===== src/rtl/note_seq_if.sv =====
// Bus bundle between the SPI-side configuration logic and note_sequencer.
// Defining SEQ_SWING_EN adds the swing amount signal.
interface note_seq_if #(
  parameter int STEPS  = 8,
  parameter int TICK_W = 16
);
  localparam int SW = $clog2(STEPS);

`ifdef SEQ_SWING_EN
  logic [TICK_W-1:0] swing;
`endif
  logic              run;
  logic [TICK_W-1:0] tick_div;
  logic [TICK_W-1:0] gate_len;
  logic [SW-1:0]     last_step;
  logic              wr_en;
  logic [SW-1:0]     wr_addr;
  logic [11:0]       wr_note;
  logic              wr_active;
  logic [11:0]       osc_count;
  logic              trig;
  logic [SW-1:0]     step_idx;
  logic              step_strobe;
  logic              playing;

  modport master (
`ifdef SEQ_SWING_EN
    output swing,
`endif
    output run, tick_div, gate_len, last_step, wr_en, wr_addr, wr_note, wr_active,
    input  osc_count, trig, step_idx, step_strobe, playing
  );

  modport slave (
`ifdef SEQ_SWING_EN
    input  swing,
`endif
    input  run, tick_div, gate_len, last_step, wr_en, wr_addr, wr_note, wr_active,
    output osc_count, trig, step_idx, step_strobe, playing
  );
endinterface


===== src/rtl/note_sequencer.sv =====
// Step sequencer: plays a STEPS-entry note pattern at a programmable tempo, driving
// the oscillator count and ADSR gate. Optional swing timing: define SEQ_SWING_EN.
module note_sequencer #(
  parameter int STEPS  = 8,
  parameter int TICK_W = 16
) (
  input  logic      clk,
  input  logic      rst,
  note_seq_if.slave bus
);
  localparam int SW = $clog2(STEPS);
  // One extra bit so a swung even step (up to twice the base length) still fits.
  localparam int LW = TICK_W + 1;

  typedef enum logic {IDLE, PLAY} state_t;

  state_t        state_q, state_d;
  logic [LW-1:0] tick_q, tick_d;
  logic [LW-1:0] lenM1_q, lenM1_d;
  logic [LW-1:0] gate_q, gate_d;
  logic [SW-1:0] step_q, step_d;
  logic [11:0]   osc_q, osc_d;
  logic          trig_q, trig_d;
  logic          strobe_q, strobe_d;
  logic [11:0]   note_q [STEPS];
  logic [STEPS-1:0] active_q;
`ifdef SEQ_SWING_EN
  logic [TICK_W-1:0] swing_q, swing_d;
  logic [LW-1:0]     swingRaw, swingClamp;
`endif

  logic          start;
  logic [SW-1:0] nextIdx;
  logic [LW-1:0] baseM1, stepM1, gateIn, tickInc;

  always_ff @(posedge clk or posedge rst) begin
    if (rst) begin
      for (int i = 0; i < STEPS; i++) note_q[i] <= '0;
      active_q <= '0;
    end else if (bus.wr_en) begin
      note_q[bus.wr_addr]   <= bus.wr_note;
      active_q[bus.wr_addr] <= bus.wr_active;
    end
  end

  // A step starts on leaving IDLE or on the tick wrap; a shrunk last_step forces a wrap.
  always_comb begin
    start   = 1'b0;
    nextIdx = '0;
    if (state_q == IDLE) begin
      start = bus.run;
    end else if (bus.run && (tick_q == lenM1_q)) begin
      start   = 1'b1;
      nextIdx = (step_q >= bus.last_step) ? '0 : step_q + 1'b1;
    end
  end

  always_comb begin
    baseM1 = (bus.tick_div < TICK_W'(2)) ? LW'(1) : LW'(bus.tick_div);
`ifdef SEQ_SWING_EN
    swingRaw   = nextIdx[0] ? LW'(swing_q) : LW'(bus.swing);
    swingClamp = (swingRaw < baseM1) ? swingRaw : baseM1;
    stepM1     = nextIdx[0] ? (baseM1 - swingClamp) : (baseM1 + swingClamp);
`else
    stepM1 = baseM1;
`endif
    // Clamping to length-1 leaves at least one low cycle so back-to-back notes retrigger.
    gateIn = (LW'(bus.gate_len) < stepM1) ? LW'(bus.gate_len) : stepM1;
    if (!active_q[nextIdx]) gateIn = '0;
  end

  always_comb begin
    state_d  = state_q;
    tick_d   = tick_q;
    step_d   = step_q;
    lenM1_d  = lenM1_q;
    gate_d   = gate_q;
    osc_d    = osc_q;
    trig_d   = 1'b0;
    strobe_d = 1'b0;
    tickInc  = tick_q + 1'b1;
`ifdef SEQ_SWING_EN
    swing_d  = swing_q;
`endif
    if (start) begin
      state_d  = PLAY;
      tick_d   = '0;
      step_d   = nextIdx;
      lenM1_d  = stepM1;
      gate_d   = gateIn;
      osc_d    = note_q[nextIdx];
      trig_d   = (gateIn != '0);
      strobe_d = 1'b1;
`ifdef SEQ_SWING_EN
      if (!nextIdx[0]) swing_d = bus.swing;
`endif
    end else if ((state_q == PLAY) && !bus.run) begin
      state_d = IDLE;
      tick_d  = '0;
      step_d  = '0;
      lenM1_d = '0;
      gate_d  = '0;
    end else if (state_q == PLAY) begin
      tick_d = tickInc;
      trig_d = (tickInc < gate_q);
    end
  end

  always_ff @(posedge clk or posedge rst) begin
    if (rst) begin
      state_q  <= IDLE;
      tick_q   <= '0;
      lenM1_q  <= '0;
      gate_q   <= '0;
      step_q   <= '0;
      osc_q    <= '0;
      trig_q   <= 1'b0;
      strobe_q <= 1'b0;
`ifdef SEQ_SWING_EN
      swing_q  <= '0;
`endif
    end else begin
      state_q  <= state_d;
      tick_q   <= tick_d;
      lenM1_q  <= lenM1_d;
      gate_q   <= gate_d;
      step_q   <= step_d;
      osc_q    <= osc_d;
      trig_q   <= trig_d;
      strobe_q <= strobe_d;
`ifdef SEQ_SWING_EN
      swing_q  <= swing_d;
`endif
    end
  end

  assign bus.osc_count   = osc_q;
  assign bus.trig        = trig_q;
  assign bus.step_idx    = step_q;
  assign bus.step_strobe = strobe_q;
  assign bus.playing     = (state_q == PLAY);
endmodule


===== src/flat_wrapper.sv =====
// flat-port wrapper written by rule: the top's interface ports become plain ports
module note_sequencer_flat 
#(
  parameter int STEPS  = 8,
  parameter int TICK_W = 16
)
  (clk, rst, bus_run, bus_tick_div, bus_gate_len, bus_last_step, bus_wr_en, bus_wr_addr, bus_wr_note, bus_wr_active, bus_osc_count, bus_trig, bus_step_idx, bus_step_strobe, bus_playing);
  note_seq_if #(.STEPS(STEPS), .TICK_W(TICK_W)) bus_i ();
  input  logic clk;
  input  logic rst;
  input wire logic [$bits(bus_i.run)-1:0] bus_run;
  input wire logic [$bits(bus_i.tick_div)-1:0] bus_tick_div;
  input wire logic [$bits(bus_i.gate_len)-1:0] bus_gate_len;
  input wire logic [$bits(bus_i.last_step)-1:0] bus_last_step;
  input wire logic [$bits(bus_i.wr_en)-1:0] bus_wr_en;
  input wire logic [$bits(bus_i.wr_addr)-1:0] bus_wr_addr;
  input wire logic [$bits(bus_i.wr_note)-1:0] bus_wr_note;
  input wire logic [$bits(bus_i.wr_active)-1:0] bus_wr_active;
  output wire logic [$bits(bus_i.osc_count)-1:0] bus_osc_count;
  output wire logic [$bits(bus_i.trig)-1:0] bus_trig;
  output wire logic [$bits(bus_i.step_idx)-1:0] bus_step_idx;
  output wire logic [$bits(bus_i.step_strobe)-1:0] bus_step_strobe;
  output wire logic [$bits(bus_i.playing)-1:0] bus_playing;
  assign bus_i.run = bus_run;
  assign bus_i.tick_div = bus_tick_div;
  assign bus_i.gate_len = bus_gate_len;
  assign bus_i.last_step = bus_last_step;
  assign bus_i.wr_en = bus_wr_en;
  assign bus_i.wr_addr = bus_wr_addr;
  assign bus_i.wr_note = bus_wr_note;
  assign bus_i.wr_active = bus_wr_active;
  assign bus_osc_count = bus_i.osc_count;
  assign bus_trig = bus_i.trig;
  assign bus_step_idx = bus_i.step_idx;
  assign bus_step_strobe = bus_i.step_strobe;
  assign bus_playing = bus_i.playing;
  note_sequencer #(.STEPS(STEPS), .TICK_W(TICK_W)) u_core (.clk(clk), .rst(rst), .bus(bus_i));
endmodule

===== config.mk =====
export PLATFORM = asap7
export DESIGN_NAME = note_sequencer_flat
export DESIGN_NICKNAME = d
export VERILOG_FILES = /design/src/rtl/note_seq_if.sv /design/src/rtl/note_sequencer.sv /design/src/flat_wrapper.sv
export SDC_FILE = /design/constraint.sdc
export NUM_CORES = 1
export LEC_CHECK = 0
export ABC_AREA = 1
export BUFFER_PORTS_ARGS = -buffer_cell BUFx2_ASAP7_75t_R
export CORE_ASPECT_RATIO = 0.5
export CORE_UTILIZATION = 41
export CORNER = WC
export CTS_CLUSTER_DIAMETER = 15
export DETAILED_ROUTE_END_ITERATION = 7
export PLACE_DENSITY = 0.68
export SYNTH_ARGS = -nofsm -noshare
export SYNTH_HDL_FRONTEND = slang
export SYNTH_SLANG_ARGS = --single-unit

===== constraint.sdc =====
# times in ps, capacitances in fF
create_clock -name clk -period 1652 [get_ports clk]
set_clock_uncertainty 20 [all_clocks]
set_input_delay 330.4 -clock clk [delete_from_list [all_inputs] [get_ports clk]]
set_output_delay 330.4 -clock clk [all_outputs]
set_load 0.5 [all_outputs]

==> results.sh, run 1 <==
export IMPL_cp_top_family="buffers and inverters"
export IMPL_fin_setup_tns_ps=0
export IMPL_synth_seq_cells=171
export IMPL_critPathMaxStageDelay_ps=143
export IMPL_diodes=0
export IMPL_clk_latency_ps=116
export IMPL_ys_warn_count=1
export IMPL_fill_cells=1886
export IMPL_slowest_stage="INVx2"
export IMPL_postCtsSetupRepairBufs=0
export IMPL_yosysSeqAreaShare_pct=40.6
export IMPL_finalCritPeriodShare_pct=59.9
export IMPL_wl_m4_um=358
export IMPL_grt_max_degree=84
export IMPL_die_x_um=29.9
export IMPL_synth_commonest_cells="210 x AO21x1, 171 x DFFASRHQNx1, 161 x NOR2x1"
export IMPL_startpoint_type="input pin"
export IMPL_ctsRootBufferMaster="BUFx8"
export IMPL_drv_slew=0
export IMPL_final_nets=1431
export IMPL_die_h_um=15.9
export IMPL_synthToLayoutAreaGrowth_pct=11.9
export IMPL_grt_pass1_wl_um=5460
export IMPL_total_power_mw=0.293
export IMPL_m2_length_um=1240
export IMPL_antenna_left=0
export IMPL_cts_sinks=171
export IMPL_firstDrtPassIters=4
export IMPL_htree_levels=4
export IMPL_ys_top_cells_by_area="DFFASRHQNx1 41%, AO21x1 12%, NOR2x1 8.8%"
export IMPL_netlist_area_um2=160
export IMPL_min_path_type="reg -> reg"
export IMPL_drt_iter0_drc=297
export IMPL_m3WireLength_um=1800
export IMPL_yosysMostFrequentCell="AO21x1"
export IMPL_critPathCaptureType="flip-flop"
export IMPL_crit_top_cell="AO21x1"
export IMPL_outcome="finished, final reports clean"
export IMPL_p_per_area_mw_per_mm2=1640
export IMPL_slew_limit_headroom_pct=9.54
export IMPL_drc=0
export IMPL_cp_arrival_ps=1044
export IMPL_dp_hpwl_um=2500
export IMPL_synth_async_reset_ratio_pct=100
export IMPL_period_needed_ps=990
export IMPL_start_util_pct=41.6
export IMPL_avgSynthCellArea_um2=0.134
export IMPL_worst_pin_slew_ps=289
export IMPL_p_leak_nw=1590
export IMPL_max_freq_mhz=1010
export IMPL_rsz0062_at_grt="false"
export IMPL_peakVddDrop_mv=0.954
export IMPL_core_area_um2=384
export IMPL_worst_path_buf_inv=3
export IMPL_dieArea_um2=477
export IMPL_grt_pass1_vias=10400
export IMPL_synth_area_leader_cell="DFFASRHQNx1"
export IMPL_path_max_fanout=42
export IMPL_synth_distinct_cells=36
export IMPL_maxCapViolations=0
export IMPL_critical_path_required_ps=1705
export IMPL_routed_via_density=7.39
export IMPL_cts_resized=0
export IMPL_crit_type="in -> reg"
export IMPL_place_gp_congestion=0.567
export IMPL_cts_tree="built"
export IMPL_rows=51
export IMPL_crit_chain="BUFx2 -> AO22x1 -> AND2x2 -> OAI21x1 -> NOR2x1 -> NAND3x1 -> BUFx3 -> INVx2 -> AO21x1 -> AO21x1 -> AO21x1 -> NAND2x1 -> AO21x1"
export IMPL_wl_um=3500
export IMPL_hold_viol=0
export IMPL_io_buffers=72
export IMPL_layout_drive_gt1_share_pct=16.6
export IMPL_vias=11200
export IMPL_grt_overflow_total=0
export IMPL_ios=73
export IMPL_syn_inst=1190
export IMPL_clk_pin_slew_ps=21
export IMPL_ys_flop_type="DFFASRHQNx1"
export IMPL_yosysTopAreaCellShare_pct=40.6
export IMPL_hold_buffers=0
export IMPL_setup_violations=0
export IMPL_cts_buffers=17
export IMPL_routedWlPerCell_um=2.31
export IMPL_cts_buffer_depth=2
export IMPL_grt_usage_pct=9.07
## flip-flops by register name, indices dropped and copies added, names as in the netlist, 3 cells and up
name and count:
u_core.bus.step_idx 3, u_core.tick_q 17, u_core.gate_q 16, u_core.bus.osc_count 12, u_core.note_q 96, u_core.lenM1_q 16
u_core.active_q 8
## per-stage QoR
| stage | utilization, % | worst slack [ps] | std cells | cell area, µm² | hold WS (ps) |
|---|---|---|---|---|---|
| after global routing | 46.5 | 640 | 1517 | 178 | 70.8 |
| after CTS | 46.5 | 673 | 1517 | 178 | 67.9 |
| after global placement | 44.4 | 568 | 1485 | 170 | 67.2 |
| after floorplan | - | 480 | 1360 | 167 | 59.8 |
| after detailed placement | 44.4 | 562 | 1485 | 170 | 66.6 |
| final | 46.5 | 662 | 1517 | 178 | 67.0 |
## final timing paths
| path | start | to | slack [ps] | cells past startpoint |
|---|---|---|---|---|
| min reg2reg | u_core.bus.osc_count[6]$_DFFE_PP0P_ | u_core.bus.osc_count[6]$_DFFE_PP0P_ | 67 | 1 |
| max | bus_last_step[1] | u_core.bus.osc_count[9]$_DFFE_PP0P_ | 662 | 13 |
| max reg2reg | u_core.bus.playing$_DFFE_PP0P_ | u_core.bus.osc_count[9]$_DFFE_PP0P_ | 723 | 13 |
| min in group asynchronous | rst | u_core.bus.step_idx[1]$_DFFE_PP0P_ | 235 | 2 |
| max in group asynchronous | rst | u_core.note_q[66]$_DFFE_PP0P_ | 987 | 4 |
| min | u_core.bus.osc_count[6]$_DFFE_PP0P_ | u_core.bus.osc_count[6]$_DFFE_PP0P_ | 67 | 1 |
## layer usage
metal | part of all wire, % | global-route usage (%) | up-vias
M7 | 0 | 0 | -
M6 | 0 | 0 | 0
M5 | 2.9 | 1.91 | 0
M4 | 10 | 1.95 | 86
M3 | 51 | 19.5 | 719
M2 | 35 | 20.6 | 6281
M1 | - | - | 4119
## final cells by class
cell class	instances	area, µm²	share of cell area [%]
flip-flops and latches	171	64.8	36.3
inverters	155	6.91	3.87
clock buffers	19	5.58	3.13
tie cells	171	7.48	4.19
repair buffers	87	6.40	3.59
clock inverters	13	2.49	1.40
well taps	128	3.73	2.09
multi-input cells	773	81.0	45.4
## layout by cell type (no fill, tap or decap), types with 4 or more instances in the layout
cell type,instances
MAJx2,7
OAI21x1,27
BUFx2,86
NOR3x1,23
OR3x1,14
NAND2x1,69
XOR2x1,4
AND3x1,25
AOI22x1,9
AO21x1,210
AND2x2,13
NOR2x1,161
OR4x1,4
BUFx16f,16
AND4x1,4
NAND3x1,14
AO32x1,32
TIEHIx1,171
INVx1,148
AOI21x1,31
OAI22x1,16
DFFASRHQNx1,171
AO22x1,22
XOR2x2,28
INVx2,6
XNOR2x2,21
OA21x2,26
## power by group
| group | internal [mW] | total, mW | switching (mW) |
|---|---|---|---|
| sequential | 0.0977 | 0.111 | 0.0127 |
| combinational | 0.0371 | 0.0753 | 0.0372 |
| clock | 0.0611 | 0.107 | 0.0457 |
## kinds of logic after synthesis
kind of cell             after synthesis  synth area share, %
flip-flops                           171                 40.6
other                                  1               0.0274
AO/OA/AOI/OAI                        375                 24.1
buffers and inverters                245                 8.53
adder cells (fa/ha/maj)                7                0.576
AND/OR/NAND/NOR                      337                 20.7
XOR/XNOR                              54                 5.48
No activity file was read; power rests on OpenSTA's default activity.
==> run 2: changes to the inputs <==
--- a/config.mk
+++ b/config.mk
@@ -5,7 +5,7 @@
 export SDC_FILE = /design/constraint.sdc
 export NUM_CORES = 1
 export LEC_CHECK = 0
-export ABC_AREA = 1
+export ABC_AREA = 0
 export BUFFER_PORTS_ARGS = -buffer_cell BUFx2_ASAP7_75t_R
 export CORE_ASPECT_RATIO = 0.5
 export CORE_UTILIZATION = 41
==> constraint.sdc (replaced) <==
# times in ps, capacitances in fF
create_clock -name clk -period 1030 [get_ports clk]
set_clock_uncertainty 20 [all_clocks]
set_input_delay 206 -clock clk [delete_from_list [all_inputs] [get_ports clk]]
set_output_delay 206 -clock clk [all_outputs]
set_load 0.5 [all_outputs]
==> run 2 against run 1 <==
Critical endpoint is now u_core.bus.osc_count[2]$_DFFE_PP0P_. Critical path type is now reg -> reg. Final cell count fell by 11%. Die area fell by 8.3%. Sequential share of layout area rose by 3.2 points. Largest power group unchanged. Non-clock buffer count rose by 5. Core utilization rose by 1.2 points. Synthesized cell count fell by 15%. Routed wire length fell by 7.2%. Clock power rose by 54%.
==> results.sh, run 2 <==
export IMPL_max_freq_mhz=1240
export IMPL_cts_buffers=17
export IMPL_ys_top_cells_by_area="DFFASRHQNx1 45%, NAND2x1 9.7%, OA21x2 7.8%"
export IMPL_wl_m4_um=270
export IMPL_slew_limit_headroom_pct=31.2
export IMPL_io_buffers=72
export IMPL_synth_distinct_cells=40
export IMPL_p_leak_nw=1520
export IMPL_grt_usage_pct=9.11
export IMPL_crit_type="reg -> reg"
export IMPL_m2_length_um=1200
export IMPL_rsz0062_at_grt="false"
export IMPL_cts_sinks=171
export IMPL_setup_violations=0
export IMPL_clk_pin_slew_ps=21
export IMPL_gr_max_usage_layer="M2"
export IMPL_syn_inst=1009
export IMPL_start_util_pct=42.2
export IMPL_routedWlPerCell_um=2.42
export IMPL_dp_hpwl_um=2200
export IMPL_yosysSeqAreaShare_pct=44.7
export IMPL_maxCapViolations=0
export IMPL_die_x_um=28.6
export IMPL_use_m4_pct=2.17
export IMPL_slowest_stage="OR5x1"
export IMPL_grt_pass1_wl_um=5070
export IMPL_grt_pass1_vias=9473
export IMPL_antenna_left=0
export IMPL_layout_drive_gt1_share_pct=31.1
export IMPL_routed_via_density=7.65
export IMPL_firstDrtPassIters=4
export IMPL_ys_flop_type="DFFASRHQNx1"
export IMPL_top_register="u_core.note_q"
export IMPL_vias=10300
export IMPL_synth_commonest_cells="171 x DFFASRHQNx1, 160 x NAND2x1, 119 x INVx1"
export IMPL_worst_pin_slew_ps=220
export IMPL_fin_setup_tns_ps=0
export IMPL_rows=48
export IMPL_die_h_um=15.3
export IMPL_r2r_end="u_core.bus.osc_count[2]$_DFFE_PP0P_"
export IMPL_top_regs="u_core.note_q x96, u_core.tick_q x17"
export IMPL_startpoint_type="flip-flop"
export IMPL_finalCritPeriodShare_pct=78.5
export IMPL_hold_buffers=0
export IMPL_reg2reg_from="u_core.tick_q[15]$_DFFE_PP0P_"
export IMPL_synth_area_leader_cell="DFFASRHQNx1"
export IMPL_period_needed_ps=808
export IMPL_min_path_type="reg -> reg"
export IMPL_hold_worst_slack_ps=82.0
export IMPL_ios=73
export IMPL_critPathMaxStageDelay_ps=137
export IMPL_crit_chain="XOR2x1 -> OR4x1 -> OR4x1 -> OR5x1 -> BUFx2 -> OA211x2 -> OR3x1 -> OA211x2 -> AO21x2"
export IMPL_cts_resized=0
export IMPL_dp_slack_ps=185
export IMPL_place_area_um2=156
export IMPL_finalNonFillerCells=1343
export IMPL_htree_levels=4
export IMPL_avgSynthCellArea_um2=0.144
export IMPL_use_m3_pct=19.2
export IMPL_netlist_area_um2=145
export IMPL_grt_util_m2_pct=20.5
export IMPL_cts_tree="built"
export IMPL_synth_seq_cells=171
export IMPL_drv_slew=0
export IMPL_synthToLayoutAreaGrowth_pct=13.2
export IMPL_final_nets=1265
export IMPL_place_gp_congestion=0.570
export IMPL_reg2regPathDepth=9
export IMPL_regToRegSetupSlack_ps=222
export IMPL_p_per_area_mw_per_mm2=2740
export IMPL_largest_reg_flops=96
export IMPL_hold_viol=0
export IMPL_grt_max_degree=110
export IMPL_dp_cells=1310
export IMPL_cp_arrival_ps=890
export IMPL_drc=0
export IMPL_grt_overflow_total=0
export IMPL_drt_iter0_drc=267
export IMPL_peakVddDrop_mv=1.41
export IMPL_wl_um=3240
export IMPL_outcome="finished, final reports clean"
export IMPL_fin_ws_ps=222
export IMPL_core_area_um2=344
export IMPL_critical_path_required_ps=1112
export IMPL_diodes=0
export IMPL_crit_end="u_core.bus.osc_count[2]$_DFFE_PP0P_"
export IMPL_design_area_um2=164
export IMPL_ctsRootBufferMaster="BUFx8"
export IMPL_dieArea_um2=437
export IMPL_final_cell_mix="171 x DFFASRHQNx1, 171 x TIEHIx1, 160 x NAND2x1"
export IMPL_clk_latency_ps=117
export IMPL_ys_warn_count=1
export IMPL_synth_async_reset_ratio_pct=100
export IMPL_postCtsSetupRepairBufs=0
export IMPL_startpoint="u_core.tick_q[15]$_DFFE_PP0P_"
export IMPL_yosysTopAreaCellShare_pct=44.7
export IMPL_yosysMostFrequentCell="DFFASRHQNx1"
export IMPL_critPathCaptureType="flip-flop"
export IMPL_m3WireLength_um=1660
export IMPL_cts_buffer_depth=2
export IMPL_path_max_fanout=20
==> run 2: kinds of logic after synthesis <==
family | share of synthesized area (%)
compound gates | 25.1
other cells | 0.0302
fa+ha+maj | 0.181
xor+xnor | 5.32
flops | 44.7
buf+inv | 7.89
simple gates | 16.7
==> run 2: stage by stage <==
stage	util (%)	total power, mW
floorplan	-	0.267
detailed placement	45.5	0.285
global route	47.7	0.463
finish	47.7	0.450
global placement	45.5	0.283
CTS	47.5	0.450
==> run 2: area by class of cell <==
class                      count  area (µm²)
clock buffer                  23        6.05
clock inverter                 8       0.758
fill                        1704         180
inverter                     119        5.28
multi-input combinational    638        68.6
sequential                   171        64.8
tap                          121        3.53
tie                          171        7.48
timing repair buffer          92        7.51
==> run 2: how the worst min path moves through the flow <==
stage | start | end | slack (ps) | cells past startpoint
finish | u_core.note_q[3]$_DFFE_PP0P_ | u_core.note_q[3]$_DFFE_PP0P_ | 82 | 2
global route | bus_run | u_core.bus.playing$_DFFE_PP0P_ | 81 | 1
CTS | u_core.note_q[21]$_DFFE_PP0P_ | u_core.note_q[21]$_DFFE_PP0P_ | 82 | 2
detailed placement | u_core.note_q[21]$_DFFE_PP0P_ | u_core.note_q[21]$_DFFE_PP0P_ | 81 | 2
global placement | u_core.note_q[50]$_DFFE_PP0P_ | u_core.note_q[50]$_DFFE_PP0P_ | 82 | 2
floorplan | u_core.active_q[7]$_DFFE_PP0P_ | u_core.active_q[7]$_DFFE_PP0P_ | 78 | 2
==> run 2: routing by layer <==
layer  vias up  share of wire [%]
M1        3705                  -
M2        5833                 37
M7           -                  0
M4         107                8.3
M6           0                  0
M3         629                 51
M5           0                3.5
==> run 2: critical path, delay by kind of cell (launching register included) <==
kind / cells / cell delay (ps)
AND/OR/NAND/NOR: 4 / 306
AO/OA/AOI/OAI: 3 / 167
flip-flops: 1 / 134
buffers and inverters: 1 / 103
XOR/XNOR: 1 / 57
==> run 2: where the power goes <==
part	switching, mW	leakage (nW)	total, mW	internal, mW
Combinational	0.0454	956	0.104	0.0581
Sequential	0.0179	426	0.180	0.162
Clock	0.0650	142	0.165	0.100
Total	0.128	1520	0.450	0.320
==> run 3: changes to the inputs <==
--- a/config.mk
+++ b/config.mk
@@ -12,7 +12,7 @@
 export CORNER = WC
 export CTS_CLUSTER_DIAMETER = 15
 export DETAILED_ROUTE_END_ITERATION = 7
-export PLACE_DENSITY = 0.68
+export PLACE_DENSITY = 0.7
 export SYNTH_ARGS = -nofsm -noshare
 export SYNTH_HDL_FRONTEND = slang
 export SYNTH_SLANG_ARGS = --single-unit
==> constraint.sdc (replaced) <==
# times in ps, capacitances in fF
create_clock -name clk -period 674 [get_ports clk]
set_clock_uncertainty 20 [all_clocks]
set_input_delay 134.8 -clock clk [delete_from_list [all_inputs] [get_ports clk]]
set_output_delay 134.8 -clock clk [all_outputs]
set_load 0.5 [all_outputs]
==> run 3 against run 2 <==
The flow now finishes with violations (setup timing). Non-clock buffer count is 50 higher. Final cell count is 3.9% higher. Critical path depth is 1 higher. Sequential share of layout area is 1.0 points lower. Setup slack worse by 220 ps. Combinational power is 57% higher. Clock power is 59% higher. Global-route usage is 0.14 points higher. Power is 56% higher. Register-to-register slack worse by 220 ps. First-iteration DRC count is 24% higher. Hold slack worse by 44 ps.
==> results.sh, run 3 (synthesis gave the netlist of run 2 again) <==
export IMPL_startpoint_type="flip-flop"
export IMPL_start_util_pct=42.2
export IMPL_grt_max_degree=85
export IMPL_htree_levels=4
export IMPL_reg2regPathDepth=10
export IMPL_clk_latency_ps=124
export IMPL_reg2reg_from="u_core.tick_q[15]$_DFFE_PP0P_"
export IMPL_routed_via_density=7.60
export IMPL_dp_hpwl_um=2360
export IMPL_cts_tree="built"
export IMPL_top_register="u_core.note_q"
export IMPL_swShare_pct=28.7
export IMPL_grt_overflow_total=0
export IMPL_ctsRootBufferMaster="BUFx8"
export IMPL_register_area_um2=64.8
export IMPL_vias=10600
export IMPL_io_buffers=72
export IMPL_p_leak_nw=1600
export IMPL_peakVddDrop_mv=2.22
export IMPL_cp_arrival_ps=735
export IMPL_drv_slew=0
export IMPL_setup_violations=7
export IMPL_routedWlPerCell_um=2.40
export IMPL_antenna_left=0
export IMPL_crit_type="reg -> reg"
export IMPL_fin_ws_ps=-1.85
export IMPL_final_cell_mix="171 x DFFASRHQNx1, 171 x TIEHIx1, 160 x NAND2x1"
export IMPL_p_comb_share_pct=23.3
export IMPL_violations="setup timing"
export IMPL_grt_pass1_vias=9544
export IMPL_top_regs="u_core.note_q x96, u_core.tick_q x17"
export IMPL_period_needed_ps=676
export IMPL_cts_buffer_depth=2
export IMPL_fill_cells=1702
export IMPL_worst_pin_slew_ps=224
export IMPL_die_x_um=28.6
export IMPL_power_switching_mw=0.201
export IMPL_grt_usage_pct=9.25
export IMPL_largest_reg_flops=96
export IMPL_crit_end="u_core.gate_q[3]$_DFFE_PP0P_"
export IMPL_drc=0
export IMPL_seqPwrFrac_pct=39.1
export IMPL_maxCapViolations=0
export IMPL_design_area_um2=168
export IMPL_rsz0062_at_grt="true"
export IMPL_final_nets=1317
export IMPL_p_clk_share_pct=37.5
export IMPL_path_max_fanout=23
export IMPL_firstDrtPassIters=4
export IMPL_diodes=0
export IMPL_dieArea_um2=437
export IMPL_clk_pin_slew_ps=20
export IMPL_outcome="complete, but fails checks"
export IMPL_place_area_um2=160
export IMPL_p_int_mw=0.498
export IMPL_drt_iter0_drc=332
export IMPL_ios=73
export IMPL_finalCritPeriodShare_pct=100
export IMPL_synthToLayoutAreaGrowth_pct=16.2
export IMPL_hold_worst_slack_ps=38.3
export IMPL_holdPathStages=2
export IMPL_multi_input_area_um2=68.8
export IMPL_cts_sinks=171
export IMPL_startpoint="u_core.tick_q[15]$_DFFE_PP0P_"
export IMPL_hold_viol=0
export IMPL_place_gp_congestion=0.583
export IMPL_cts_buffers=17
export IMPL_wl_um=3350
export IMPL_r2r_end="u_core.gate_q[3]$_DFFE_PP0P_"
export IMPL_layout_drive_gt1_share_pct=33.9
export IMPL_critical_path_required_ps=733
export IMPL_max_freq_mhz=1480
export IMPL_rows=48
export IMPL_regToRegSetupSlack_ps=-2
export IMPL_critPathCaptureType="flip-flop"
export IMPL_slew_limit_headroom_pct=30.1
export IMPL_die_h_um=15.3
export IMPL_p_per_area_mw_per_mm2=4160
export IMPL_min_path_type="in -> reg"
export IMPL_grt_pass1_wl_um=5100
export IMPL_core_area_um2=344
export IMPL_total_power_mw=0.700
## run 3: changes by cell type in the layout (fill, tap and decap cells not counted), sizes merged
cell / delta
AO21: +2
BUF: +50
CKINVDC: +2
INV: -1
## run 3: worst min-delay path by stage
stage                                    from                        endpoint
5_1_grt                               bus_run  u_core.bus.playing$_DFFE_PP0P_
2_1_floorplan  u_core.active_q[7]$_DFFE_PP0P_  u_core.active_q[7]$_DFFE_PP0P_
3_5_place_dp    u_core.note_q[14]$_DFFE_PP0P_   u_core.note_q[14]$_DFFE_PP0P_
4_1_cts                       bus_tick_div[2]   u_core.lenM1_q[2]$_DFFE_PP0P_
6_report                              bus_run  u_core.bus.playing$_DFFE_PP0P_
3_3_place_gp   u_core.active_q[3]$_DFFE_PP0P_  u_core.active_q[3]$_DFFE_PP0P_
## run 3: worst max-delay path: stages, from the launching register on
cell	delay, ps
DFFASRHQNx1	104
XOR2x1	49
OR4x1	60
OR4x1	61
OR5x1	86
BUFx6f	49
NAND2x1	29
OA211x2	42
OA21x2	46
BUFx2	45
AO22x2	35
## run 3: power by group through the flow
stage / Sequential, mW / Clock (mW) / Combinational, mW
after floorplan: 0.275 / 0 / 0.133
after global placement: 0.277 / 0 / 0.159
after detailed placement: 0.277 / 0 / 0.162
after CTS: 0.274 / 0.264 / 0.162
after global routing: 0.276 / 0.273 / 0.171
final: 0.274 / 0.263 / 0.163
## run 3: per-layer routing
metal / GRT usage, % / wire [µm]
M5: 2.19 / 101
M2: 20.0 / 1140
M7: 0 / 0
M3: 20.3 / 1750
M6: 0 / 0
M4: 2.49 / 361
## run 3: layout make-up
| class | count | area share, % |
|---|---|---|
| Multi-Input combinational cell | 640 | 40.9 |
| Sequential cell | 171 | 38.5 |
| Timing Repair Buffer | 142 | 6.44 |
| Tie cell | 171 | 4.44 |
| Clock buffer | 23 | 3.69 |
| Inverter | 119 | 3.14 |
| Tap cell | 121 | 2.10 |
| Clock inverter | 9 | 0.806 |
## run 3: timing repair
item,4_1_cts,5_1_grt
setup buffers,1,0
hold buffers,0,0
pin swaps,3,0
setup endpoints to repair,1,23
resized for setup,0,4
gates cloned,0,2
## run 3: through the flow
stage / worst slack [ps] / setup TNS (ps) / instances / util, %
detailed placement: 5.18 / 0 / 1361 / 46.7
floorplan: 17.1 / 0 / 1179 / -
global route: -10.0 / -103 / 1396 / 49.0
global placement: 11.9 / 0 / 1361 / 46.7
finish: -1.85 / -8.31 / 1396 / 49.0
CTS: 0.625 / 0 / 1394 / 48.9
